$ cat src/rtl/filtered_ram_fill_sequencer.sv
// Fill sequencer: walks host RAM addresses for one projection line and writes
// the delayed FIR results into a swappable bank, one address per cycle.
module filtered_ram_fill_sequencer #(
   parameter int kSLength            = 9,
   parameter int kFilteredDataLength = 16,
   parameter int kLineSize           = 256,
   parameter int kFirDelay           = 4
) (
   input  logic                                  clk,
   input  logic                                  reset,
   input  logic                                  fill_kick,
   input  logic signed [kFilteredDataLength-1:0] fir_val,
   output logic        [kSLength-1:0]            hs_s_val,
   output logic                                  hs_addr_valid,
   output logic                                  wr_en,
   output logic        [kSLength-1:0]            wr_addr,
   output logic signed [kFilteredDataLength-1:0] wr_data,
   output logic                                  fill_done,
   output logic                                  kick_overrun
);

   localparam logic [1:0] idle_s  = 2'd0;
   localparam logic [1:0] issue_s = 2'd1;
   localparam logic [1:0] drain_s = 2'd2;

   localparam logic [kSLength-1:0] kLastAddr = kSLength'(kLineSize - 1);

   logic [1:0]          state_q, state_d;
   logic [kSLength-1:0] cnt_q, cnt_d;
   logic                done_q, done_d;
   logic                ovr_q, ovr_d;
   logic                issue;

   // Delay line pairing each issued address with its FIR result.
   logic [kFirDelay-1:0]               pv_q, pv_d;
   logic [kFirDelay-1:0][kSLength-1:0] pa_q, pa_d;

   assign issue = (state_q == issue_s);

   always_comb begin
      state_d = state_q;
      cnt_d   = cnt_q;
      done_d  = done_q;
      ovr_d   = ovr_q;
      pv_d    = '0;
      pa_d    = '0;
      pv_d[0] = issue;
      pa_d[0] = issue ? cnt_q : '0;
      for (int i = 1; i < kFirDelay; i++) begin
         pv_d[i] = pv_q[i-1];
         pa_d[i] = pa_q[i-1];
      end
      unique case (state_q)
         idle_s: begin
            if (fill_kick) begin
               state_d = issue_s;
               cnt_d   = '0;
               done_d  = 1'b0;
            end
         end
         issue_s: begin
            if (fill_kick) ovr_d = 1'b1;
            if (cnt_q == kLastAddr) state_d = drain_s;
            else cnt_d = cnt_q + 1'b1;
         end
         drain_s: begin
            if (fill_kick) ovr_d = 1'b1;
            if (pv_q[kFirDelay-1] && pa_q[kFirDelay-1] == kLastAddr) begin
               state_d = idle_s;
               done_d  = 1'b1;
            end
         end
         default: state_d = idle_s;
      endcase
   end

   always_ff @(posedge clk) begin
      if (reset) begin
         state_q <= idle_s;
         cnt_q   <= '0;
         done_q  <= 1'b1;
         ovr_q   <= 1'b0;
         pv_q    <= '0;
         pa_q    <= '0;
      end else begin
         state_q <= state_d;
         cnt_q   <= cnt_d;
         done_q  <= done_d;
         ovr_q   <= ovr_d;
         pv_q    <= pv_d;
         pa_q    <= pa_d;
      end
   end

   assign hs_s_val      = cnt_q;
   assign hs_addr_valid = issue;
   assign wr_en         = pv_q[kFirDelay-1];
   assign wr_addr       = pa_q[kFirDelay-1];
   assign wr_data       = fir_val;
   assign fill_done     = done_q;
   assign kick_overrun  = ovr_q;

endmodule
$ cat config.mk
export PLATFORM = asap7
export DESIGN_NAME = filtered_ram_fill_sequencer
export DESIGN_NICKNAME = d
export VERILOG_FILES = /design/src/rtl/filtered_ram_fill_sequencer.sv
export SDC_FILE = /design/constraint.sdc
export NUM_CORES = 1
export LEC_CHECK = 0
export BUFFER_PORTS_ARGS = -buffer_cell BUFx4_ASAP7_75t_R
export CAP_MARGIN = 10
export CELL_PAD_IN_SITES_DETAIL_PLACEMENT = 0
export CELL_PAD_IN_SITES_GLOBAL_PLACEMENT = 1
export CORE_MARGIN = 2.5
export CORE_UTILIZATION = 37
export CORNER = BC
export DETAILED_ROUTE_END_ITERATION = 12
export GPL_ROUTABILITY_DRIVEN = 0
export GPL_TIMING_DRIVEN = 0
export PLACE_DENSITY_LB_ADDON = 0.1
export SYNTH_ARGS = -nofsm -noshare
export SYNTH_HDL_FRONTEND = slang
export SYNTH_SLANG_ARGS = --single-unit
export TNS_END_PERCENT = 30
$ cat constraint.sdc
# times in ps, capacitances in fF
create_clock -name clk -period 210 [get_ports clk]
set_clock_uncertainty 20 [all_clocks]
set_input_delay 0 -clock clk [delete_from_list [all_inputs] [get_ports clk]]
set_output_delay 0 -clock clk [all_outputs]
set_load 10 [all_outputs]
==> results.md, run 1 <==
- Run status: finished, final reports clean
- TritonCTS Buffers: 5
- DR WL/cell: 1.45 um
- Count of final hold-check violations: 0
- Relative contribution of combinational cells to total power: 0.148
- Max-cap viol count: 0
- DRT antenna net count: 0
- Post-detail-place hpwl: 391 um
- VDD IR-drop max: 4.59 mV
- Final critical delay including setup and external delays: 207 ps
- Cells along the critical path: OR4x1 -> OR4x1 -> AO21x1 -> BUFx6f -> OA21x2 -> OAI22x1
- Sw Ratio: 0.260
- Maximum fanout count along the critical path: 6
- Most frequent CP cell: OR4x1
- Die outline width: 13.5 um
- Most common library cell in the layout ignoring fill and taps: DFFHQNx1
- Final routed wirelength across all metal layers: 454 um
- I/O pin count: 57
- Via count of the first global-routing pass: 1442
- Slack of the worst reg-to-reg path: 3 ps
- Number of distinct standard cells referenced by the synthesized netlist: 21
- Setup violators final: 0
- Endpoint required time on the critical path: 220 ps
- Clock-pin slew on the worst setup and hold paths: 35 ps
- CTS Root Cell: BUFx2
- Core box area: 68.7 um2
- Total number of nets in the final design: 271
- Share of the yosys chip area belonging to registers: 0.575
- WHS: 5.01 ps
- Number of diodes added for antenna fixing: 0
- Net count after synthesis: 210
- Number of violations reported at the end of detailed-routing iteration 0: 44
- Synth Register Bits: 53
- Area grow syn2layout: 29.5%
- Post-detailed-placement cell area: 32.6 um2
- Floorplan row count: 30
- Final global-route overflow total: 0
- Global-route wire length before repair: 713 um
- Arrival time at the worst endpoint: 218 ps
- Capture point of the worst reg-to-reg path: hs_s_val[5]$_SDFFE_PP0P_
- Share of cells above drive strength 1: 0.431
- Cell Pwr Density: 20900 mW/mm2
- FF-to-FF Start: hs_s_val[0]$_SDFFE_PP0P_
- Non-Filler Instances: 313
- Achievable frequency: 4820 MHz
- TritonRoute pass-1 iters: 2
- Hold-critical path endpoint: pa_d[18]$_SDFF_PP0_
- Vias per cell: 4.77
- HP Class: in2reg
- Unrepaired setup endpoints after global routing: no
- Lkg Pwr: 20.9 nW
- Overall global routing resource usage: 0.0315
- Total placed cells including tap cells: 290
- Clock sinks: 53
- Sequential cell fraction of total power: 0.535
- Worst-case headroom to the max-slew limit: 0.866
- Die outline area: 183 um2
- Clk buf depth: 2
- Kind of launch point of the worst setup path: flop
- Critical-path top delay cell: DFFHQNx2
- Int Pwr: 0.539 mW
- Port Buffer Count: 39
- Most used cells in the layout excluding fill and tap cells: DFFHQNx1, BUFx4, BUFx2
- Net Sw Power: 0.189 mW
- Part of the total power dissipated in the clock network: 0.317
- Insertion delay of the later-clocked pin in the worst-skew pair: 43 ps
- Total power: 0.728 mW
- Part of the cycle the worst path needs: 0.987
- Number of warning messages in the yosys log: 1
- Depth of the worst hold-timing path: 7
- Startpoint of the tightest hold check path: reset
- Critical Path Sink Type: flop
- Final standard cell area without fillers: 34.8 um2
- R2R cell count: 6
- Via count: 1493
- CP max stage delay: 47 ps
- Area of the mapped netlist: 26.9 um2
- Worst-margin pin slew: 43.0 ps
- Max Slew Vio Count: 0
- Maximum number of pins on one net before global-route repair: 17
- Number of levels the H-tree was split into: 2
- Worst Path Class, Setup: reg2reg
- Sum of buffers and inverters on the critical path: 1
- CTS tree: done
- Starting density of the core: 0.391
- Post-Synthesis Cells: 191
- Synthesized area per cell: 0.141 um2
- Count of unresolved DRC violations after routing: 0
- Gate family responsible for the most delay along the worst path: simple AND/OR/NAND/NOR gates
- Floorplan die height: 13.5 um
## area by class of cell
type                       count  area [um2]
fill                         347        33.9
sequential                    53        15.5
multi-input combinational     89        8.54
timing repair buffer          54        5.15
tap                           60        1.75
buffer                        22        1.68
inverter                      27        1.18
clock buffer                   7       0.919
clock inverter                 1      0.0729
## synthesized netlist by cell type
library cell  number  area share
AND3x1             3      0.0098
BUFx6f             1      0.0054
AND2x2            16       0.052
XOR2x2             1      0.0060
INVx1             27       0.044
NOR2x1            33        0.11
AOI21x1            2      0.0087
OA21x2             2      0.0076
AO21x1             3      0.0098
DFFHQNx1          53        0.58
OR4x1              5       0.019
AO22x1             1      0.0049
BUFx2             21       0.057
AO32x1             4       0.017
OAI21x1            5       0.022
NAND2x1            3      0.0098
OR2x2              3      0.0098
OAI22x1            2       0.011
OR3x1              4       0.013
AO221x1            1      0.0054
AO32x2             1      0.0049
## worst max path at each step
| stage | startpoint | end | slack (ps) | cells after the start |
|---|---|---|---|---|
| after global placement | hs_s_val[0]$_SDFFE_PP0P_ | hs_s_val[2]$_SDFFE_PP0P_ | -12 | 6 |
| after detailed placement | hs_s_val[0]$_SDFFE_PP0P_ | hs_s_val[2]$_SDFFE_PP0P_ | -13 | 6 |
| after CTS | hs_s_val[4]$_SDFFE_PP0P_ | hs_s_val[5]$_SDFFE_PP0P_ | 2 | 6 |
| after floorplan | hs_s_val[0]$_SDFFE_PP0P_ | hs_s_val[2]$_SDFFE_PP0P_ | -3 | 6 |
| final | hs_s_val[0]$_SDFFE_PP0P_ | hs_s_val[5]$_SDFFE_PP0P_ | 3 | 6 |
| after global routing | hs_s_val[0]$_SDFFE_PP0P_ | hs_s_val[5]$_SDFFE_PP0P_ | 0.04 | 6 |
## per-layer routing
layer	routed length (um)	vias to the layer above	track usage
M7	0	-	0
M6	0	0	0
M5	14	0	0.00914
M4	101	14	0.0357
M3	172	75	0.0519
M2	166	706	0.0604
M1	-	698	-
## power groups by stage
stage / registers, mW / clock network (mW) / logic (mW)
global placement: 0.405 / 0 / 0.104
CTS: 0.389 / 0.236 / 0.109
floorplan: 0.404 / 0 / 0.0807
global route: 0.390 / 0.245 / 0.112
detailed placement: 0.405 / 0 / 0.104
finish: 0.389 / 0.231 / 0.108
## logic make-up after synthesis
family                 count (synthesis)  share of synthesized area
buffers and inverters                 49                      0.106
XOR/XNOR                               1                    0.00597
AO/OA/AOI/OAI                         21                     0.0912
AND/OR/NAND/NOR                       67                      0.221
flip-flops                            53                      0.575
## state kept, by name, indices dropped and copies added (netlist names)
signal	count
pv_q	4
wr_addr	9
fill_done	1
pa_d	27
kick_overrun	1
state_q	2
hs_s_val	9
## per-stage QoR
step / util / TNS (ps) / setup WS, ps
after floorplan: - / -3.73 / -3.44
after global placement: 0.475 / -52.0 / -12.4
after detailed placement: 0.475 / -51.9 / -12.6
after CTS: 0.504 / 0 / 1.65
after global routing: 0.506 / 0 / 0.0425
final: 0.506 / 0 / 2.69
## worst reg2reg max path: stages, from the launching register on
cell,delay [ps]
DFFHQNx2,47
OR4x1,31
OR4x1,34
AO21x1,20
BUFx6f,16
OA21x2,18
OAI22x1,10
## repair_timing
item	4_1_cts	5_1_grt
hold buffers	10	0
endpoints found under the hold margin	43	0
pin swaps	1	0
setup buffers	3	2
gates resized for setup	0	1
setup endpoints to repair	6	4
Note: power is estimated with default switching activity, not from simulation.
==> run 2, diff against run 1 <==
--- a/config.mk
+++ b/config.mk
@@ -5,12 +5,13 @@
 export SDC_FILE = /design/constraint.sdc
 export NUM_CORES = 1
 export LEC_CHECK = 0
+export ABC_AREA = 1
 export BUFFER_PORTS_ARGS = -buffer_cell BUFx4_ASAP7_75t_R
 export CAP_MARGIN = 10
 export CELL_PAD_IN_SITES_DETAIL_PLACEMENT = 0
 export CELL_PAD_IN_SITES_GLOBAL_PLACEMENT = 1
 export CORE_MARGIN = 2.5
-export CORE_UTILIZATION = 37
+export CORE_UTILIZATION = 38
 export CORNER = BC
 export DETAILED_ROUTE_END_ITERATION = 12
 export GPL_ROUTABILITY_DRIVEN = 0
==> run 2 against run 1 <==
- register-to-register slack improved by 10 ps
- synthesized cell count grew 14%
- final area is 7.0% higher
- area after synthesis grew 11%
- global-route usage grew 0.12 points
- non-clock buffer count decreased by 2
- power decreased by 8.1%
- via count up 8.8%
- first-iteration DRC count fell by 11%
- wire length rose by 9.7%
==> results.md, run 2 <==
- Endpoint required time on the critical path: 232 ps
- Post-Synthesis Cells: 217
- Crit path setup slack, layout: 12.8 ps
- Net count after synthesis: 236
- Maximum fanout count along the critical path: 10
- Cell Pwr Density: 18000 mW/mm2
- Worst Path Class, Setup: reg2reg
- Overall global routing resource usage: 0.0327
- Number of levels the H-tree was split into: 2
- Post-synthesis async set-or-reset flop share: 0
- Non-Filler Instances: 338
- Most common library cell in the layout ignoring fill and taps: DFFHQNx1
- Synth Register Bits: 53
- Floorplan row count: 32
- TritonCTS Buffers: 5
- Slack of the worst reg-to-reg path: 13 ps
- Area of the mapped netlist: 29.9 um2
- Clk buf depth: 2
- Clock-pin slew on the worst setup and hold paths: 38 ps
- Core box area: 76.0 um2
- Run status: finished, final reports clean
- WL M2: 207 um
- Final cell utilization of the core: 0.489
- Unrepaired setup endpoints after global routing: no
- DR WL/cell: 1.47 um
- Vias per cell: 4.80
- Count of final hold-check violations: 0
- Via count of the first global-routing pass: 1631
- Most frequent cell after synthesis: DFFHQNx1
- Portion of synthesized cell area occupied by the leading cell type: 0.517
- Routed length on M3: 197 um
- CTS tree: done
- Max-cap viol count: 0
- Port Buffer Count: 39
- TritonRoute pass-1 iters: 3
- Via count: 1624
- Die outline area: 192 um2
- Most frequent cells after synthesis: DFFHQNx1, NOR2x1, INVx1
- Floorplan die height: 13.9 um
- Capture point of the worst reg-to-reg path: hs_s_val[4]$_SDFFE_PP0P_
- Area grow syn2layout: 24.5%
- Final global-route overflow total: 0
- Insertion delay of the later-clocked pin in the worst-skew pair: 44 ps
- Starting density of the core: 0.393
- VDD IR-drop max: 5.12 mV
- Most used cells in the layout excluding fill and tap cells: DFFHQNx1, NOR2x1, BUFx4
- Max reg flops: 27
- Count of unresolved DRC violations after routing: 0
- Worst-margin pin slew: 49.7 ps
- Startpoint of the tightest hold check path: reset
- Final critical delay including setup and external delays: 197 ps
- Setup TNS Final: 0 ps
- Final routed wirelength across all metal layers: 498 um
- Hold-critical path endpoint: wr_addr[2]$_SDFF_PP0_
- Post-detail-place hpwl: 413 um
- Total power: 0.669 mW
- Critical Path Sink Type: flop
- M4 wire length: 66 um
- Setup violators final: 0
- Lkg Pwr: 21.4 nW
- Depth of the worst hold-timing path: 6
- DRT antenna net count: 0
- Worst-case headroom to the max-slew limit: 0.845
- Worst setup timing slack at the placement stage: 11.4 ps
- Die outline width: 13.9 um
- FF-to-FF Start: hs_s_val[0]$_SDFFE_PP0P_
- Top area cells in the synthesized netlist: DFFHQNx1, NOR2x1, NAND2x1
- R2R cell count: 8
- CTS Root Cell: BUFx2
- HP Class: in2reg
- Number of distinct standard cells referenced by the synthesized netlist: 20
- Share of cells above drive strength 1: 0.369
- Number of diodes added for antenna fixing: 0
- Global-route wire length before repair: 801 um
- Total number of nets in the final design: 292
- Max Slew Vio Count: 0
- Cell accounting for the most synthesized area: DFFHQNx1
- Synthesized area per cell: 0.138 um2
- Number of warning messages in the yosys log: 1
- Number of violations reported at the end of detailed-routing iteration 0: 39
- Part of the cycle the worst path needs: 0.939
- Arrival time at the worst endpoint: 219 ps
- Maximum number of pins on one net before global-route repair: 19
- Total placed cells including tap cells: 320
- Kind of launch point of the worst setup path: flop
- Clock sinks: 53
- I/O pin count: 57
- Achievable frequency: 5070 MHz
- Share of the yosys chip area belonging to registers: 0.517
- Most frequently used flop master after synthesis: DFFHQNx1
## run 2: worst max-delay path: stages (launching register included)
cell,delay (ps)
DFFHQNx1,60
NOR2x2,21
NAND2x2,12
NOR2x2,13
NAND3x1,15
AOI21x1,10
BUFx6f,20
NAND2x1,12
AOI21x1,8
## run 2: area by class of cell
type | count | area [um2]
Fill cell | 388 | 38.8
Sequential cell | 53 | 15.5
Multi-Input combinational cell | 112 | 11.2
Timing Repair Buffer | 50 | 4.81
Buffer | 24 | 1.90
Tap cell | 64 | 1.87
Inverter | 27 | 1.28
Clock buffer | 5 | 0.365
Clock inverter | 3 | 0.321
## run 2: how the worst max path moves through the flow
stage	from	to	slack, ps
6_report	hs_s_val[0]$_SDFFE_PP0P_	hs_s_val[4]$_SDFFE_PP0P_	13
5_1_grt	hs_s_val[0]$_SDFFE_PP0P_	hs_s_val[4]$_SDFFE_PP0P_	5
4_1_cts	state_q[1]$_SDFFE_PP0P_	hs_addr_valid	0.1
3_5_place_dp	hs_s_val[0]$_SDFFE_PP0P_	hs_s_val[4]$_SDFFE_PP0P_	11
3_3_place_gp	hs_s_val[0]$_SDFFE_PP0P_	hs_s_val[4]$_SDFFE_PP0P_	14
2_1_floorplan	hs_s_val[3]$_SDFFE_PP0P_	hs_s_val[5]$_SDFFE_PP0P_	16
## run 2: metrics by stage
stage / cell area (um2) / hold WS (ps)
2_1_floorplan: 29.9 / -4.55
5_1_grt: 37.2 / 3.15
3_5_place_dp: 35.7 / 13.0
3_3_place_gp: 35.7 / 12.9
6_report: 37.2 / 2.84
4_1_cts: 37.3 / 2.28
## run 2: routing by layer
metal / vias to the layer above / global-route usage / share of wire
M2: 776 / 0.0657 / 0.42
M6: 0 / 0 / 0
M1: 749 / - / -
M7: - / 0 / 0
M3: 72 / 0.0574 / 0.40
M4: 25 / 0.0260 / 0.13
M5: 2 / 0.0126 / 0.052
## run 2: kinds of logic after synthesis
group           Yosys count  share of synthesized area
compound gates           20                     0.0766
xor+xnor                  3                     0.0161
buf+inv                  52                      0.107
flops                    53                      0.517
simple gates             89                      0.283
## run 2: report_power, final
part	leakage, nW	switching, mW	total, mW	internal [mW]
Sequential	8.71	0.00333	0.387	0.384
Clock	0.478	0.136	0.184	0.0475
Combinational	12.2	0.0632	0.0984	0.0352
## run 2: what timing repair did
action	4_1_cts	5_1_grt
resized for setup	2	0
hold buffers	9	0
setup buffers	2	0
setup endpoints to repair	1	1
hold endpoints to repair	53	0
==> run 3, diff against run 2 <==
--- a/config.mk
+++ b/config.mk
@@ -16,6 +16,7 @@
 export DETAILED_ROUTE_END_ITERATION = 12
 export GPL_ROUTABILITY_DRIVEN = 0
 export GPL_TIMING_DRIVEN = 0
+export HOLD_SLACK_MARGIN = 3.0
 export PLACE_DENSITY_LB_ADDON = 0.1
 export SYNTH_ARGS = -nofsm -noshare
 export SYNTH_HDL_FRONTEND = slang
==> run 3 against run 2 <==
- sequential share of layout area is 0.081 points lower
- clock-buffer cell count stayed put
- setup slack stayed put
- power hardly changed
- critical path depth stayed put
- clock power hardly changed
==> results.md, run 3 (same netlist as run 2, synthesis figures left out) <==
- Max-cap viol count: 0
- M4 wire length: 66 um
- Part of the total power dissipated in the clock network: 0.274
- Count of final hold-check violations: 0
- Lkg Pwr: 21.5 nW
- Run status: finished, final reports clean
- HP Class: in2reg
- Worst-margin pin slew: 49.7 ps
- DRT antenna net count: 0
- Relative contribution of combinational cells to total power: 0.148
- Sw Ratio: 0.303
- Unrepaired setup endpoints after global routing: no
- Total power: 0.670 mW
- Port Buffer Count: 39
- DR WL/cell: 1.47 um
- Arrival time at the worst endpoint: 219 ps
- Final critical delay including setup and external delays: 197 ps
- Int Pwr: 0.467 mW
- CTS Root Cell: BUFx2
- Insertion delay of the later-clocked pin in the worst-skew pair: 44 ps
- Startpoint of the tightest hold check path: fill_kick
- Total number of nets in the final design: 293
- Starting density of the core: 0.393
- Clock-pin slew on the worst setup and hold paths: 38 ps
- Vias per cell: 4.79
- Maximum fanout count along the critical path: 10
- I/O pin count: 57
- Kind of launch point of the worst setup path: flop
- Sequential cell fraction of total power: 0.578
- TritonRoute pass-1 iters: 3
- VDD IR-drop max: 5.12 mV
- Critical-path top delay cell: DFFHQNx1
- CP max stage delay: 60 ps
- Area grow syn2layout: 24.8%
- Core box area: 76.0 um2
- Part of the cycle the worst path needs: 0.939
- Final global-route overflow total: 0
- Overall global routing resource usage: 0.0328
- Worst Path Class, Setup: reg2reg
- Count of unresolved DRC violations after routing: 0
- Setup violators final: 0
- Clk buf depth: 2
- Max Slew Vio Count: 0
- Critical Path Sink Type: flop
- Number of diodes added for antenna fixing: 0
- Clock sinks: 53
- Setup TNS Final: 0 ps
- Final routed wirelength across all metal layers: 500 um
- Via count: 1624
- Cell Pwr Density: 18000 mW/mm2
- CTS tree: done
- Number of levels the H-tree was split into: 2
- FF-to-FF Start: hs_s_val[0]$_SDFFE_PP0P_
- Floorplan row count: 32
- TritonCTS Buffers: 5
- Crit path setup slack, layout: 12.8 ps
- Max reg flops: 27
- Die outline width: 13.9 um
- Cells along the critical path: NOR2x2 -> NAND2x2 -> NOR2x2 -> NAND3x1 -> AOI21x1 -> BUFx6f -> NAND2x1 -> AOI21x1
- WL M2: 207 um
- Post-detail-place hpwl: 413 um
- Critical Path Start: hs_s_val[0]$_SDFFE_PP0P_
- Most used cells in the layout excluding fill and tap cells: DFFHQNx1, NOR2x1, BUFx4
- Global-route wire length before repair: 804 um
- Achievable frequency: 5070 MHz
- Share of cells above drive strength 1: 0.371
- Worst setup timing slack at the placement stage: 11.4 ps
- Routed length on M3: 199 um
- Worst-case headroom to the max-slew limit: 0.845
- Endpoint required time on the critical path: 232 ps
- Net Sw Power: 0.203 mW
- Maximum number of pins on one net before global-route repair: 19
- Number of violations reported at the end of detailed-routing iteration 0: 41
- Die outline area: 192 um2
- Floorplan die height: 13.9 um
- Most common library cell in the layout ignoring fill and taps: DFFHQNx1
- Via count of the first global-routing pass: 1637
==> run 3: changes by cell type in the layout (fill, tap and decap cells not counted) <==
cell,previous run,this run
BUFx2,36,37
==> run 3: layout make-up <==
class	count	area, um2
Buffer	24	1.90
Clock buffer	5	0.365
Clock inverter	3	0.321
Fill cell	389	38.8
Inverter	27	1.28
Multi-Input combinational cell	112	11.2
Sequential cell	53	15.5
Tap cell	64	1.87
Timing Repair Buffer	51	4.88
==> run 3: through the flow <==
stage	cell area (um2)	hold WS [ps]	utilization	instances
finish	37.3	5.55	0.490	339
global route	37.3	4.12	0.490	339
CTS	37.4	4.02	0.492	340
detailed placement	35.7	13.0	0.470	320
global placement	35.7	12.9	0.470	320
floorplan	29.9	-4.55	-	217
==> run 3: final timing paths <==
kind / endpoint / slack, ps / cells after the start
setup / recovery: hs_s_val[4]$_SDFFE_PP0P_ / 13 / 8
hold / removal: fill_done$_SDFFE_PP1P_ / 6 / 6
setup reg to reg: hs_s_val[4]$_SDFFE_PP0P_ / 13 / 8
hold reg to reg: pa_d[21]$_SDFF_PP0_ / 11 / 1
==> run 3: power by group through the flow <==
stage	clock [mW]	sequential (mW)	combinational, mW
final	0.184	0.387	0.0988
after global routing	0.198	0.388	0.103
after CTS	0.188	0.387	0.101
after detailed placement	0	0.402	0.0946
after global placement	0	0.402	0.0947
after floorplan	0	0.402	0.0729
==> run 3: layer usage <==
layer | GRT usage | part of all wire | vias up
M3 | 0.0580 | 0.40 | 72
M5 | 0.0126 | 0.052 | 2
M6 | 0 | 0 | 0
M7 | 0 | 0 | -
M4 | 0.0260 | 0.13 | 25
M1 | - | - | 751
M2 | 0.0657 | 0.41 | 774
==> run 3: worst max-delay path: cells and delay by family (launching register included) <==
| kind | cells | cell delay [ps] |
|---|---|---|
| compound gates | 2 | 18 |
| flops | 1 | 60 |
| buf+inv | 1 | 20 |
| simple gates | 5 | 74 |
==> run 3: timing repair <==
item	4_1_cts	5_1_grt
hold buffers	10	0
resized for setup	2	0
endpoints found under the hold margin	53	0
setup buffers	2	0
endpoints found under the setup margin	1	1
